===== src/rtl/prod_pkg.sv =====
// Shared types and constants for the product stock controller and its counters.
package prod_pkg;

  localparam int PROD_CNT_W     = 4;
  localparam int MAX_STOCK_DEF  = 15;
  localparam int LOW_THRESH_DEF = 3;

  typedef enum logic [1:0] {
    IDLE     = 2'd0,
    CHECK    = 2'd1,
    DISPENSE = 2'd2,
    DONE     = 2'd3
  } prod_state_e;

endpackage


===== src/rtl/prod_stock_ctr.sv =====
// One saturating 4-bit stock counter; reset loads INIT_STOCK.
// A simultaneous inc and dec cancel out, so the count is left unchanged.
module prod_stock_ctr
  import prod_pkg::*;
#(
  parameter int MAX_STOCK  = MAX_STOCK_DEF,
  parameter int INIT_STOCK = 9
) (
  input  logic                  clk,
  input  logic                  rst,
  input  logic                  inc,
  input  logic                  dec,
  output logic [PROD_CNT_W-1:0] count
);

  localparam logic [PROD_CNT_W-1:0] MAX_V  = PROD_CNT_W'(MAX_STOCK);
  localparam logic [PROD_CNT_W-1:0] INIT_V = PROD_CNT_W'(INIT_STOCK);

  logic [PROD_CNT_W-1:0] count_reg;
  logic [PROD_CNT_W-1:0] count_next;

  always_comb begin
    count_next = count_reg;
    if (inc && !dec) begin
      if (count_reg < MAX_V) count_next = count_reg + 1'b1;
    end else if (dec && !inc) begin
      if (count_reg != '0) count_next = count_reg - 1'b1;
    end
  end

  always_ff @(posedge clk or negedge rst) begin
    if (!rst) count_reg <= INIT_V;
    else      count_reg <= count_next;
  end

  assign count = count_reg;

endmodule


===== src/rtl/prod_stock_ctrl.sv =====
// Vending-machine inventory controller: per-product stock counters, four-phase dispense
// handshake and motor pulse. Optional low-stock flag enabled by PROD_STOCK_LOW_WARN_EN.
module prod_stock_ctrl
  import prod_pkg::*;
#(
  parameter int NUM_PROD    = 4,
  parameter int MAX_STOCK   = MAX_STOCK_DEF,
  parameter int INIT_STOCK  = 9,
  parameter int DISP_CYCLES = 4,
  parameter int LOW_THRESH  = LOW_THRESH_DEF
) (
  input  logic                        clk,
  input  logic                        rst,
  input  logic [$clog2(NUM_PROD)-1:0] sel,
  input  logic                        disp_req,
  output logic                        disp_ack,
  output logic                        disp_ok,
  output logic                        motor,
  input  logic                        restock,
  output logic                        busy,
  output logic [PROD_CNT_W-1:0]       prod_count_current,
  output logic                        stock_low
);

  localparam int SEL_W = $clog2(NUM_PROD);
  localparam int CYC_W = (DISP_CYCLES > 1) ? $clog2(DISP_CYCLES) : 1;
  localparam logic [CYC_W-1:0]      CYC_LOAD = CYC_W'(DISP_CYCLES - 1);
  localparam logic [PROD_CNT_W-1:0] INIT_V   = PROD_CNT_W'(INIT_STOCK);

  if (NUM_PROD < 2 || MAX_STOCK > 15 || INIT_STOCK > MAX_STOCK ||
      DISP_CYCLES < 1 || LOW_THRESH > 15) begin : g_param_check
    $error("prod_stock_ctrl: illegal parameter combination");
  end

  prod_state_e           state_reg, state_next;
  logic [CYC_W-1:0]      cyc_reg, cyc_next;
  logic [SEL_W-1:0]      psel_reg, psel_next;
  logic                  disp_ok_reg, disp_ok_next;
  logic                  disp_ack_reg, motor_reg, busy_reg;
  logic [PROD_CNT_W-1:0] pcc_reg;
  logic                  dec_fire;
  logic [PROD_CNT_W-1:0] count [NUM_PROD];

  genvar gi;
  for (gi = 0; gi < NUM_PROD; gi++) begin : g_ctr
    prod_stock_ctr #(
      .MAX_STOCK (MAX_STOCK),
      .INIT_STOCK(INIT_STOCK)
    ) u_ctr (
      .clk  (clk),
      .rst  (rst),
      .inc  (restock && (sel == SEL_W'(gi))),
      .dec  (dec_fire && (psel_reg == SEL_W'(gi))),
      .count(count[gi])
    );
  end

  always_comb begin
    state_next   = state_reg;
    cyc_next     = cyc_reg;
    psel_next    = psel_reg;
    disp_ok_next = disp_ok_reg;
    dec_fire     = 1'b0;
    case (state_reg)
      IDLE: begin
        disp_ok_next = 1'b0;
        if (disp_req) begin
          psel_next  = sel;
          state_next = CHECK;
        end
      end
      CHECK: begin
        if (count[psel_reg] == '0) begin
          state_next   = DONE;
          disp_ok_next = 1'b0;
        end else begin
          state_next = DISPENSE;
          cyc_next   = CYC_LOAD;
        end
      end
      DISPENSE: begin
        if (cyc_reg == '0) begin
          state_next   = DONE;
          dec_fire     = 1'b1;
          disp_ok_next = 1'b1;
        end else begin
          cyc_next = cyc_reg - 1'b1;
        end
      end
      DONE: begin
        if (!disp_req) begin
          state_next   = IDLE;
          disp_ok_next = 1'b0;
        end
      end
      default: state_next = IDLE;
    endcase
  end

  // Outputs are registered from the next state so they align with the state register.
  always_ff @(posedge clk or negedge rst) begin
    if (!rst) begin
      state_reg    <= IDLE;
      cyc_reg      <= '0;
      psel_reg     <= '0;
      disp_ok_reg  <= 1'b0;
      disp_ack_reg <= 1'b0;
      motor_reg    <= 1'b0;
      busy_reg     <= 1'b0;
      pcc_reg      <= INIT_V;
    end else begin
      state_reg    <= state_next;
      cyc_reg      <= cyc_next;
      psel_reg     <= psel_next;
      disp_ok_reg  <= disp_ok_next;
      disp_ack_reg <= (state_next == DONE);
      motor_reg    <= (state_next == DISPENSE);
      busy_reg     <= (state_next != IDLE);
      pcc_reg      <= count[sel];
    end
  end

  assign disp_ack           = disp_ack_reg;
  assign disp_ok            = disp_ok_reg;
  assign motor              = motor_reg;
  assign busy               = busy_reg;
  assign prod_count_current = pcc_reg;

`ifdef PROD_STOCK_LOW_WARN_EN
  localparam logic [PROD_CNT_W-1:0] LOW_V = PROD_CNT_W'(LOW_THRESH);
  logic stock_low_reg;

  always_ff @(posedge clk or negedge rst) begin
    if (!rst) stock_low_reg <= 1'b0;
    else      stock_low_reg <= (count[sel] != '0) && (count[sel] <= LOW_V);
  end

  assign stock_low = stock_low_reg;
`else
  assign stock_low = 1'b0;
`endif

endmodule

===== config.mk =====
export PLATFORM = ihp-sg13g2
export DESIGN_NAME = prod_stock_ctrl
export DESIGN_NICKNAME = d
export VERILOG_FILES = /design/src/rtl/prod_pkg.sv /design/src/rtl/prod_stock_ctr.sv /design/src/rtl/prod_stock_ctrl.sv
export SDC_FILE = /design/constraint.sdc
export NUM_CORES = 1
export LEC_CHECK = 0
export BUFFER_PORTS_ARGS = -buffer_cell sg13g2_buf_4
export CELL_PAD_IN_SITES_DETAIL_PLACEMENT = 0
export CELL_PAD_IN_SITES_GLOBAL_PLACEMENT = 1
export CORE_MARGIN = 20
export CORE_UTILIZATION = 50
export DETAILED_ROUTE_END_ITERATION = 8
export PLACE_DENSITY_LB_ADDON = 0.12
export SKIP_LAST_GASP = 1
export SLEW_MARGIN = 5
export SYNTH_ARGS = -nofsm -noshare
export SYNTH_HDL_FRONTEND = slang
export SYNTH_SLANG_ARGS = --single-unit

===== constraint.sdc =====
create_clock -name clk -period 2.5 [get_ports clk]
set_clock_uncertainty 0.15 [all_clocks]
set_input_delay 0.125 -clock clk [delete_from_list [all_inputs] [get_ports clk]]
set_output_delay 0.125 -clock clk [all_outputs]
set_load 0.05 [all_outputs]

### Yosys cells after proc, flatten, opt, wreduce, memory -nomap -nowiden

Cells that the tools add are included.
Widths: inputs -> output; s select.

* register bits after elaboration: 30
* input port bits: 6
* output and inout bits: 9
* logic and storage cells: 135

* add/sub/neg operators: 9
* order comparisons: 6
* eq/ne operators: 20
* multiplexer cells: 36
* bitwise logic cells: 2
* reduce and logical (&&, ||, !) cells: 50

Operators with widths (count)
* $mux 4: 20
* $reduce_bool 2->1: 10
* $ne 2x2->1 const B: 9
* $reduce_and 3->1: 6
* $add 4x1->4 const B: 4
* $bmux 4 s2: 2
* $eq 2x2->1 const B: 8
* $logic_and 1x1->1: 16
* $lt 4x4->1 const B: 4
* $reduce_bool 4->1: 4
* $sub 4x1->4 const B: 4
* $mux 2: 5
* $logic_not 1->1: 8
* $logic_not 2->1: 4
* $pmux 2 s4: 1
* $eq 2x1->1 const B: 3
* $ge 3x3->1 const B: 2
* $mux 1: 6
* $not 2->3: 2
* $logic_not 4->1: 1
* $pmux 1 s4: 1
* $pmux 2 s2: 1
* $reduce_and 2->1: 1
* $sub 2x1->2 const B: 1

### Logic depth before layout (Yosys ltp)

Gate-level depths: netlist of run 1.

* depth after elaboration: 8
* mapped depth: 7
* gate-level depth less buffers: 5

### By module

A second synthesis of run 1 with hierarchy kept.

* cell total of the unflattened synthesis: 234
* area, all modules: 3626.3 µm²

Modules (own cells, without submodules)
* prod_stock_ctr: times used 4, cells each 37, area an instance 540.5 µm², seq. area each 196.0 µm²
* prod_stock_ctrl: times used 1, cells each 86, area an instance 1464.1 µm², seq. area each 685.8 µm²

### Least setup slack after synthesis of run 1

Ideal clock, no wire load.

* path type: reg-to-reg
* start point: reg state_reg[0]
* end point: reg g_ctr[3].u_ctr.count_reg[2]
* setup time: 0.129 ns
* data arrival time: 0.899 ns
* required time: 2.221 ns
* slack: 1.322 ns
* stages on the path, launching flop included: 6
* period minus slack after synthesis: 1.178 ns
* cells stage by stage: dfrbpq_1 nand2b_1 nor4_2 nand2_1 a22oi_1 a22oi_1

* word-level cells in the longest chain between the ends: 7
* elaborated cells between the ends (all ways): 11

RTL lines
* from (decl): RTL line prod_stock_ctrl.sv:35 `prod_state_e state_reg, state_next;`
* from (signal assigned): RTL line prod_stock_ctrl.sv:112 `state_reg <= state_next;`
* $eq 2x2->1 (*): RTL line prod_stock_ctrl.sv:64 `case (state_reg)`
* $mux 1 (*): RTL line prod_stock_ctrl.sv:64
* $logic_and 1x1->1 (*): RTL line prod_stock_ctrl.sv:53 `.dec (dec_fire && (psel_reg == SEL_W'(gi))),`
* $logic_not 1->1: RTL line prod_stock_ctr.sv:24 `if (inc && !dec) begin`
* $logic_and 1x1->1: RTL line prod_stock_ctr.sv:24
* $ne 2x2->1 (no source line) or $reduce_bool 2->1 (tied branches)
* $reduce_and 3->1 (no source line)
* to (signal assigned): RTL line prod_stock_ctr.sv:33 `else count_reg <= count_next;`
* to (decl): RTL line prod_stock_ctr.sv:19 `logic [PROD_CNT_W-1:0] count_reg;`

Mark *: on every way between the ends. The rest lies on a longest branch, timed or not.
A chain may end at the register's enable or synchronous reset.

### Worst setup path after layout of run 1

* start point: in sel[0]
* end point: reg g_ctr[3].u_ctr.count_reg[2]

* word-level cells in the longest chain between the ends: 6
* elaborated cells between the ends (all ways): 10

RTL lines
* from (decl): RTL line prod_stock_ctrl.sv:14 `input logic [$clog2(NUM_PROD)-1:0] sel,`
* $eq 2x2->1 (*): RTL line prod_stock_ctrl.sv:52 `.inc (restock && (sel == SEL_W'(gi))),`
* $logic_and 1x1->1 (*): RTL line prod_stock_ctrl.sv:52
* $logic_not 1->1: RTL line prod_stock_ctr.sv:26 `end else if (dec && !inc) begin`
* $logic_and 1x1->1: RTL line prod_stock_ctr.sv:26
* $reduce_bool 2->1 (no source line)
* $reduce_and 3->1 (no source line)

Marks and branches as above.

==> results.py, run 1 <==
metrics = {
    "status": {
        "status": "completed",
    },
    "critical_path": {
        "crit_fanout": 6,
        "rr_worst_depth": 6,
        "cp.arrival_ps": 1470,
        "cp.required_ps": 2440,
        "rr_endpoint": "g_ctr[1].u_ctr.count[2]",
        "critPathLaunchType": "input pin",
        "startpoint": "sel[0]",
        "r2r_slack_ps": 1070,
        "critical-path-max-stage-delay_ps": 370,
        "crit_chain": "dlygate4sd3_1 > buf_4 > buf_1 > and3_1 > nor4_2 > nand2_1 > a22oi_1 > a22oi_1",
        "r2r-start": "psel_reg[0]",
        "crit_cells": 8,
        "slowest_stage": "dlygate4sd3_1",
        "crit_path_end_kind": "register",
        "crit_top_cell": "a22oi_1",
        "path_class": "input pin to register",
        "crit_buf_inv": 3,
        "cp-endpoint": "g_ctr[3].u_ctr.count[2]",
        "cp_top_family": "buffers and inverters",
    },
    "sta": {
        "fmax_mhz": 651,
        "hold_violations": 0,
        "period_share_pct": 61.4,
        "setup_viol": 0,
        "drv_fanout": 0,
        "rsz0062_at_grt": "false",
        "setup-tns-final_ps": 0,
        "hold_slack_ps": 136,
        "period_needed_ps": 1540,
        "relSlewSlack_pct": 87.7,
        "worst_pin_slew_ps": 308,
        "slew_violations": 0,
    },
    "power_and_ir_drop": {
        "power.density_nw_per_um2": 498,
        "p_leak_nw": 197,
        "peakVddDrop_mv": 4.80,
    },
    "synth": {
        "yosysUniqueCellTypes": 32,
        "avgSynthCellArea_um2": 15.2,
        "yosys_most_used_dff": "dfrbpq_1",
        "syn_nets": 243,
        "seq_area_frac_synth_pct": 40.8,
        "synth_warnings": 1,
        "synth_seq_cells": 30,
        "netlist_area_um2": 3600,
        "synth_cells": 237,
    },
    "layout": {
        "drive_above_1_share_pct": 10.2,
        "largest_register_ff_count": 16,
        "num-nets-final": 271,
        "fillCellCount": 355,
        "diodes": 0,
        "syn_to_final_growth_pct": 9.12,
    },
    "routing": {
        "drc": 0,
        "wl_per_cell_um": 24.1,
        "avgViaCountPerCell": 7.11,
        "num_vias": 1883,
        "wirelength_um": 6390,
        "metal2_length_um": 3100,
        "dr.pass1.iters": 4,
        "metal4_length_um": 305,
        "wl_metal3_um": 2990,
        "drtAntennaViolNets": 0,
        "drt_iter0_markers": 61,
    },
    "die": {
        "rows": 21,
        "die_w_um": 125,
        "core_area_um2": 6710,
        "die_h_um": 125,
        "ios": 15,
        "taps": 0,
        "die_area_um2": 15600,
        "initial_core_util_pct": 53.7,
    },
    "place": {
        "place.gp.congestion": 0.487,
        "dpl.hpwl_um": 4730,
        "io_buffers": 13,
    },
    "grt": {
        "use_metal2_pct": 15.0,
        "grt_pass1_wl_um": 10500,
        "grt.overflow.total": 0,
        "use_metal3_pct": 9.25,
        "antenna_found_initial": 0,
        "busiest_layer": "Metal2",
        "grt_pass1_vias": 1779,
        "use_metal4_pct": 0.120,
        "groute.usage.overall_pct": 5.90,
        "grt_max_degree": 9,
    },
    "clock_tree": {
        "cts_sinks": 30,
        "cts_root_buffer": "buf_4",
        "clkSlewWorstSetupHoldPaths_ps": 40,
        "cts_tree": "done",
        "clockBufferDepth": 2,
        "postCtsSetupBuffers": 0,
        "cts_made_buffers": 9,
        "clkLatencyLatePin_ps": 220,
        "htree_levels": 3,
    },
    "job": {
        "drv_cap": 0,
    },
    "worst_hold_path": {
        "min-delay-path-class": "input pin to register",
        "hold_depth": 5,
    },
}
[area by class of cell]
type | instances | area, um2 | area share (%)
clock buffer | 9 | 131 | 3.33
clock inverter | 2 | 10.9 | 0.277
inverter | 12 | 65.3 | 1.66
multi-input combinational | 181 | 1910 | 48.5
sequential | 30 | 1470 | 37.4
tie | 1 | 7.26 | 0.185
timing repair buffer | 30 | 339 | 8.64
[synthesized netlist by cell type, drive strengths merged (6+ instances only)]
library cell	n	share of area (%)
a21o	6	2.1
a21oi	18	4.5
a22oi	13	3.9
and2	8	2.0
buf	13	4.2
dfrbpq	30	41
inv	12	1.8
nand2	16	3.2
nand2b	16	4.0
nand3	14	3.5
nand3b	8	2.8
nor2	16	3.4
nor2b	8	2.1
o21ai	23	5.8
[cell families after synthesis]
family,count (synthesis),synth area share (%)
mux,8,6.25
other cells,1,0.202
flops,30,40.8
buf+inv,25,6.05
simple gates,110,29.1
xor+xnor,1,0.403
compound gates,62,17.2
[cells in the final DEF (no fill, tap or decap)]
cell type	count
a21o_1	6
a21oi_1	18
a221oi_1	2
a22oi_1	13
and2_1	8
and3_1	2
and4_1	3
buf_1	14
buf_4	22
dfrbpq_1	30
dlygate4sd3_1	3
inv_1	14
mux2_1	4
mux4_1	4
nand2_1	16
nand2b_1	16
nand3_1	14
nand3b_1	8
nand4_1	5
nor2_1	14
nor2_2	2
nor2b_1	7
nor2b_2	1
nor3_1	4
nor4_1	1
nor4_2	2
o21ai_1	23
or2_1	5
or3_1	2
tielo	1
xor2_1	1
[how the worst min path moves through the flow]
| stage | start | to |
|---|---|---|
| floorplan | rst | busy |
| global placement | rst | g_ctr[0].u_ctr.count[3] |
| detailed placement | rst | state_reg[1] |
| CTS | restock | g_ctr[0].u_ctr.count[1] |
| global route | restock | g_ctr[0].u_ctr.count[1] |
| finish | restock | g_ctr[0].u_ctr.count[1] |
[metal layers]
layer   part of all wire [%]  vias to the layer above
Metal1                     -                      929
Metal4                   4.8                        0
Metal5                     0                        -
Metal3                    47                       59
Metal2                    48                      895
[tightest hold or removal path: stages]
cell	delay, ps
buf_4	70
nand2b_1	50
nor3_1	60
a221oi_1	110
o21ai_1	70
[through the flow]
step                power, mW  setup WS, ps  std cells  instance area (um2)  utilization [%]
floorplan                1.52          1320        237                 3600                -
global placement         1.68          1090        251                 3740             55.7
detailed placement       1.70          1050        251                 3740             55.7
CTS                      1.96          1000        265                 3930             58.6
global route             2.07           905        265                 3930             58.6
finish                   1.96           965        265                 3930             58.6
[where the power goes]
part	internal, mW	switching [mW]
combinational	0.292	0.420
sequential	0.877	0.114
clock	0.134	0.119
[timing repair]
item                                   in CTS  in global routing
hold buffers                                3                  0
gates resized for setup                     0                  0
endpoints found under the hold margin       7                  0
(Power assumes the default switching activity.)
==> run 2: changes to the inputs <==
--- a/config.mk
+++ b/config.mk
@@ -5,11 +5,12 @@
 export SDC_FILE = /design/constraint.sdc
 export NUM_CORES = 1
 export LEC_CHECK = 0
+export ABC_AREA = 1
 export BUFFER_PORTS_ARGS = -buffer_cell sg13g2_buf_4
 export CELL_PAD_IN_SITES_DETAIL_PLACEMENT = 0
 export CELL_PAD_IN_SITES_GLOBAL_PLACEMENT = 1
 export CORE_MARGIN = 20
-export CORE_UTILIZATION = 50
+export CORE_UTILIZATION = 46
 export DETAILED_ROUTE_END_ITERATION = 8
 export PLACE_DENSITY_LB_ADDON = 0.12
 export SKIP_LAST_GASP = 1
==> constraint.sdc (replaced) <==
create_clock -name clk -period 1.55 [get_ports clk]
set_clock_uncertainty 0.15 [all_clocks]
set_input_delay 0.0775 -clock clk [delete_from_list [all_inputs] [get_ports clk]]
set_output_delay 0.0775 -clock clk [all_outputs]
set_load 0.05 [all_outputs]
==> run 2 against run 1 <==
  * Flip-flop and latch count unchanged
  * Final cell count rose by 10%
  * Die area rose by 2.4%
  * Synthesized area shrank 4.7%
  * Design area down 1.2%
  * Power grew 75%
  * Sequential share of layout area up 0.47 points
  * Largest cell class unchanged
  * Highest routed layer unchanged
==> results.py, run 2 <==
metrics = {
    "status": {
        "status": "completed",
    },
    "grt": {
        "grt_max_degree": 9,
        "groute.usage.overall_pct": 5.43,
        "grt_pass1_wl_um": 9550,
        "grt_pass1_vias": 1707,
        "grt.overflow.total": 0,
        "antenna_found_initial": 0,
    },
    "routing": {
        "wirelength_um": 5700,
        "drc": 0,
        "drtAntennaViolNets": 0,
        "wl_per_cell_um": 19.5,
        "num_vias": 1640,
        "dr.pass1.iters": 4,
        "drt_iter0_markers": 52,
        "avgViaCountPerCell": 5.62,
    },
    "power_and_ir_drop": {
        "seq_power_share_pct": 50.8,
        "intPower_mw": 2.28,
        "p_sw_mw": 1.14,
        "peakVddDrop_mv": 27.3,
        "p_clk_share_pct": 11.7,
        "power_switching_share_pct": 33.4,
        "power.density_nw_per_um2": 882,
        "p_leak_nw": 221,
        "combPwrFrac_pct": 37.5,
    },
    "layout": {
        "num-nets-final": 298,
        "diodes": 0,
        "largest_register_ff_count": 16,
        "final_common_cell": "nand2_1",
        "drive_above_1_share_pct": 16.8,
        "fillCellCount": 419,
        "syn_to_final_growth_pct": 13.1,
        "layout_common_cells": "nand2_1 (58), inv_1 (38), dfrbpq_1 (30)",
    },
    "sta": {
        "rsz0062_at_grt": "false",
        "period_needed_ps": 1370,
        "drv_fanout": 0,
        "worst_pin_slew_ps": 321,
        "slew_violations": 0,
        "setup-tns-final_ps": 0,
        "relSlewSlack_pct": 87.2,
        "period_share_pct": 88.2,
        "hold_violations": 0,
        "setup_viol": 0,
        "fmax_mhz": 731,
        "setup_ws_ps": 183,
    },
    "die": {
        "die_area_um2": 16000,
        "die_w_um": 126,
        "core_area_um2": 7150,
        "taps": 0,
        "rows": 22,
        "die_h_um": 126,
        "ios": 15,
        "initial_core_util_pct": 48.0,
    },
    "clock_tree": {
        "clockBufferDepth": 2,
        "cts_made_buffers": 9,
        "htree_levels": 3,
        "cts_tree": "done",
        "cts_sinks": 30,
        "clkSlewWorstSetupHoldPaths_ps": 30,
        "cts_root_buffer": "buf_4",
        "cts.repair.resized": 0,
        "postCtsSetupBuffers": 0,
        "clkLatencyLatePin_ps": 220,
        "holdBufCountCts": 6,
    },
    "critical_path": {
        "cp.required_ps": 1510,
        "path_class": "input pin to register",
        "critPathLaunchType": "input pin",
        "crit_fanout": 7,
        "cp.arrival_ps": 1320,
        "crit_path_end_kind": "register",
    },
    "worst_hold_path": {
        "min-delay-path-class": "register to register",
    },
    "place": {
        "pre_cts_ws_ps": 217,
        "dpl.hpwl_um": 4420,
        "io_buffers": 13,
        "place.gp.congestion": 0.487,
    },
    "synth": {
        "netlist_area_um2": 3430,
        "yosysMostFrequentCell": "nand2_1",
        "synth_seq_cells": 30,
        "synth_warnings": 1,
        "avgSynthCellArea_um2": 13.2,
        "syn_nets": 265,
        "synth_top_area_cell": "dfrbpq_1",
        "synth_common_cells": "nand2_1 (58), inv_1 (36), dfrbpq_1 (30), nand3_1 (27), o21ai_1 (21)",
        "yosysUniqueCellTypes": 26,
        "synth.area.top_cells": "dfrbpq_1 (43%), nand2_1 (12%), nand3_1 (7.1%)",
        "synth_cells": 259,
        "yosys_most_used_dff": "dfrbpq_1",
        "netlist.area_leader.share_pct": 42.9,
        "seq_area_frac_synth_pct": 42.9,
    },
    "job": {
        "drv_cap": 0,
    },
}
-- run 2: changes by cell type after synthesis, moves of 8 or more --
| cell | before | now |
|---|---|---|
| a21oi_1 | 18 | 10 |
| a22oi_1 | 13 | 4 |
| inv_1 | 12 | 36 |
| inv_2 | 0 | 9 |
| nand2_1 | 16 | 58 |
| nand2_2 | 0 | 9 |
| nand2b_1 | 16 | 2 |
| nand3_1 | 14 | 27 |
| xnor2_1 | 0 | 15 |
-- run 2: area by class of cell --
| cell class | instances | area, um2 | area share [%] |
|---|---|---|---|
| multi-input combinational | 180 | 1660 | 42.8 |
| sequential | 30 | 1470 | 37.9 |
| timing repair buffer | 23 | 316 | 8.14 |
| inverter | 47 | 283 | 7.30 |
| clock buffer | 9 | 131 | 3.37 |
| clock inverter | 2 | 10.9 | 0.281 |
| tie | 1 | 7.26 | 0.187 |
-- run 2: routing by layer --
layer | wire [um] | track usage [%] | vias to the layer above | share of wire (%)
Metal3 | 2590 | 8.49 | 12 | 45
Metal2 | 3070 | 13.9 | 718 | 54
Metal5 | 0 | 0 | - | 0
Metal1 | - | - | 910 | -
Metal4 | 48 | 0 | 0 | 0.84
-- run 2: power by group through the flow --
stage                     logic (mW)  clock network [mW]  registers (mW)
after global placement          1.24                   0            1.75
after global routing            1.46               0.441            1.77
final                           1.29               0.400            1.74
after floorplan                0.870                   0            1.79
after detailed placement        1.25                   0            1.75
after CTS                       1.30               0.413            1.74
-- run 2: worst paths after layout --
check	slack (ps)	startpoint	endpoint	cells past startpoint
max in group asynchronous	640	rst	state_reg[1]	3
max	180	sel[1]	g_ctr[3].u_ctr.count[3]	12
min	130	g_ctr[2].u_ctr.count[0]	g_ctr[2].u_ctr.count[0]	1
min reg2reg	130	g_ctr[2].u_ctr.count[0]	g_ctr[2].u_ctr.count[0]	1
max reg2reg	230	state_reg[1]	g_ctr[0].u_ctr.count[1]	10
min in group asynchronous	280	rst	g_ctr[0].u_ctr.count[1]	2
-- run 2: worst max-delay path: stages --
cell and delay (ps):
dlygate4sd3_1 350, buf_4 100, nand2_1 100, nor2_2 120
nand2_2 110, inv_2 40, o21ai_1 50, o21ai_1 60
nand2_2 160, inv_2 40, nand3_1 80, nand2_1 30
-- run 2: cells by family (layout without fill, tap and decap cells) --
kind of cell    after synthesis  count (layout)  synth area share (%)
simple gates                127             127                  31.4
xor+xnor                     15              15                  6.35
buf+inv                      48              81                  8.47
other cells                   1               1                 0.212
flops                        30              30                  42.9
compound gates               38              38                  10.7
-- run 2: through the flow --
step | area [um2] | util (%) | hold WS [ps] | cells | total power, mW
2_1_floorplan | 3430 | - | 24.5 | 259 | 2.66
3_3_place_gp | 3640 | 50.9 | 123 | 275 | 3.00
3_5_place_dp | 3640 | 50.9 | 126 | 275 | 3.01
4_1_cts | 3880 | 54.3 | 136 | 292 | 3.45
5_1_grt | 3880 | 54.3 | 150 | 292 | 3.67
6_report | 3880 | 54.3 | 131 | 292 | 3.42
==> run 3: changes to the inputs <==
--- a/config.mk
+++ b/config.mk
@@ -7,10 +7,10 @@
 export LEC_CHECK = 0
 export ABC_AREA = 1
 export BUFFER_PORTS_ARGS = -buffer_cell sg13g2_buf_4
-export CELL_PAD_IN_SITES_DETAIL_PLACEMENT = 0
-export CELL_PAD_IN_SITES_GLOBAL_PLACEMENT = 1
+export CELL_PAD_IN_SITES_DETAIL_PLACEMENT = 2
+export CELL_PAD_IN_SITES_GLOBAL_PLACEMENT = 2
 export CORE_MARGIN = 20
-export CORE_UTILIZATION = 46
+export CORE_UTILIZATION = 38
 export DETAILED_ROUTE_END_ITERATION = 8
 export PLACE_DENSITY_LB_ADDON = 0.12
 export SKIP_LAST_GASP = 1
==> run 3 against run 2 <==
  * First-iteration DRC count up 73%
  * Flip-flop and latch count is the same
  * Hold slack improved by 7.4 ps
  * Final cell count increased by 1.0%
  * Design area grew 0.56%
  * Maximum frequency fell by 5.0%
  * Highest routed layer unchanged
==> results.py, run 3 (same netlist as run 2, synthesis figures left out) <==
metrics = {
    "clock_tree": {
        "cts_sinks": 30,
        "htree_levels": 3,
        "cts_made_buffers": 9,
        "cts_tree": "done",
        "cts_root_buffer": "buf_4",
        "clkSlewWorstSetupHoldPaths_ps": 40,
        "postCtsSetupBuffers": 0,
        "clkLatencyLatePin_ps": 230,
        "clockBufferDepth": 2,
    },
    "routing": {
        "avgViaCountPerCell": 5.76,
        "wirelength_um": 6950,
        "wl_per_cell_um": 23.5,
        "dr.pass1.iters": 4,
        "num_vias": 1698,
        "drt_iter0_markers": 90,
        "drtAntennaViolNets": 0,
        "drc": 0,
        "metal2_length_um": 3830,
        "metal4_length_um": 73,
        "wl_metal3_um": 3040,
    },
    "critical_path": {
        "r2r_slack_ps": 160,
        "critPathLaunchType": "input pin",
        "rr_endpoint": "g_ctr[1].u_ctr.count[3]",
        "cp.arrival_ps": 1400,
        "crit_fanout": 5,
        "rr_worst_depth": 10,
        "cp.required_ps": 1510,
        "path_class": "input pin to register",
        "r2r-start": "psel_reg[0]",
        "crit_path_end_kind": "register",
    },
    "grt": {
        "grt.overflow.total": 0,
        "antenna_found_initial": 0,
        "groute.usage.overall_pct": 5.71,
        "grt_max_degree": 9,
        "grt_pass1_wl_um": 11300,
        "grt_pass1_vias": 1893,
    },
    "status": {
        "status": "completed",
    },
    "sta": {
        "drv_fanout": 0,
        "relSlewSlack_pct": 86.4,
        "setup_viol": 0,
        "worst_pin_slew_ps": 340,
        "hold_violations": 0,
        "period_share_pct": 92.9,
        "slew_violations": 0,
        "period_needed_ps": 1440,
        "fmax_mhz": 695,
        "rsz0062_at_grt": "false",
        "setup-tns-final_ps": 0,
    },
    "die": {
        "die_w_um": 135,
        "initial_core_util_pct": 40.0,
        "core_area_um2": 8580,
        "die_area_um2": 18200,
        "rows": 24,
        "ios": 15,
        "die_h_um": 135,
        "taps": 0,
    },
    "layout": {
        "syn_to_final_growth_pct": 13.8,
        "num-nets-final": 301,
        "largest_register_ff_count": 16,
        "drive_above_1_share_pct": 16.6,
        "diodes": 0,
        "layout_common_cells": "nand2_1 (58), inv_1 (38), dfrbpq_1 (30)",
        "final_common_cell": "nand2_1",
    },
    "place": {
        "place.gp.congestion": 0.478,
        "io_buffers": 13,
        "dpl.hpwl_um": 5490,
    },
    "worst_hold_path": {
        "min_from": "disp_ok",
        "min-delay-path-class": "register to register",
        "hold-path-endpoint": "disp_ok",
        "hold_depth": 2,
    },
    "power_and_ir_drop": {
        "power.density_nw_per_um2": 897,
        "p_leak_nw": 302,
        "finalPower_mw": 3.50,
        "peakVddDrop_mv": 6.56,
    },
    "job": {
        "drv_cap": 0,
    },
}
[run 3: metal layers]
metal	up-vias	global-route usage, %	share of wire (%)
Metal1	922	-	-
Metal3	8	8.76	44
Metal5	-	0	0
Metal2	768	14.8	55
Metal4	0	0	1.1
[run 3: how the worst max path moves through the flow]
stage,from,endpoint,slack [ps],cells past startpoint
floorplan,state_reg[1],g_ctr[2].u_ctr.count[3],410,11
global placement,psel_reg[0],g_ctr[0].u_ctr.count[2],200,9
detailed placement,state_reg[1],g_ctr[0].u_ctr.count[3],160,11
CTS,sel[1],g_ctr[1].u_ctr.count[3],130,11
global route,state_reg[1],g_ctr[0].u_ctr.count[3],4,11
finish,sel[1],g_ctr[1].u_ctr.count[3],110,11
[run 3: critical path, cell delays in order]
cell and delay [ps]:
dlygate4sd3_1 370, buf_4 90, inv_1 50, nand2_1 80, nor2_2 110, nand3_1 130
a21oi_1 160, nand2_1 100, nand3_1 50, nand3_1 120, nand2_1 50
[run 3: metrics by stage]
step | std cells | setup WS (ps) | hold slack [ps] | util, % | cell area, um2
after floorplan | 259 | 408 | 24.5 | - | 3430
after global placement | 278 | 195 | 122 | 42.7 | 3660
after detailed placement | 278 | 158 | 132 | 42.7 | 3660
after CTS | 295 | 132 | 145 | 45.5 | 3900
after global routing | 295 | 3.99 | 159 | 45.5 | 3900
final | 295 | 110 | 139 | 45.5 | 3900
[run 3: repair_timing]
item                                    4_1_cts  5_1_grt
resized for setup                             0        0
endpoints found under the setup margin        0        0
hold buffers                                  6        0
endpoints found under the hold margin         4        0
[run 3: layout make-up]
type,instances,area (um2)
Clock inverter,2,10.9
Fill cell,592,4680
Clock buffer,9,131
Timing Repair Buffer,26,337
Tie cell,1,7.26
Multi-Input combinational cell,180,1660
Inverter,47,283
Sequential cell,30,1470
[run 3: power by group]
group          total (mW)  switching (mW)  internal, mW
Clock               0.415           0.199         0.216
Sequential           1.73           0.190          1.54
Combinational        1.35           0.818         0.531
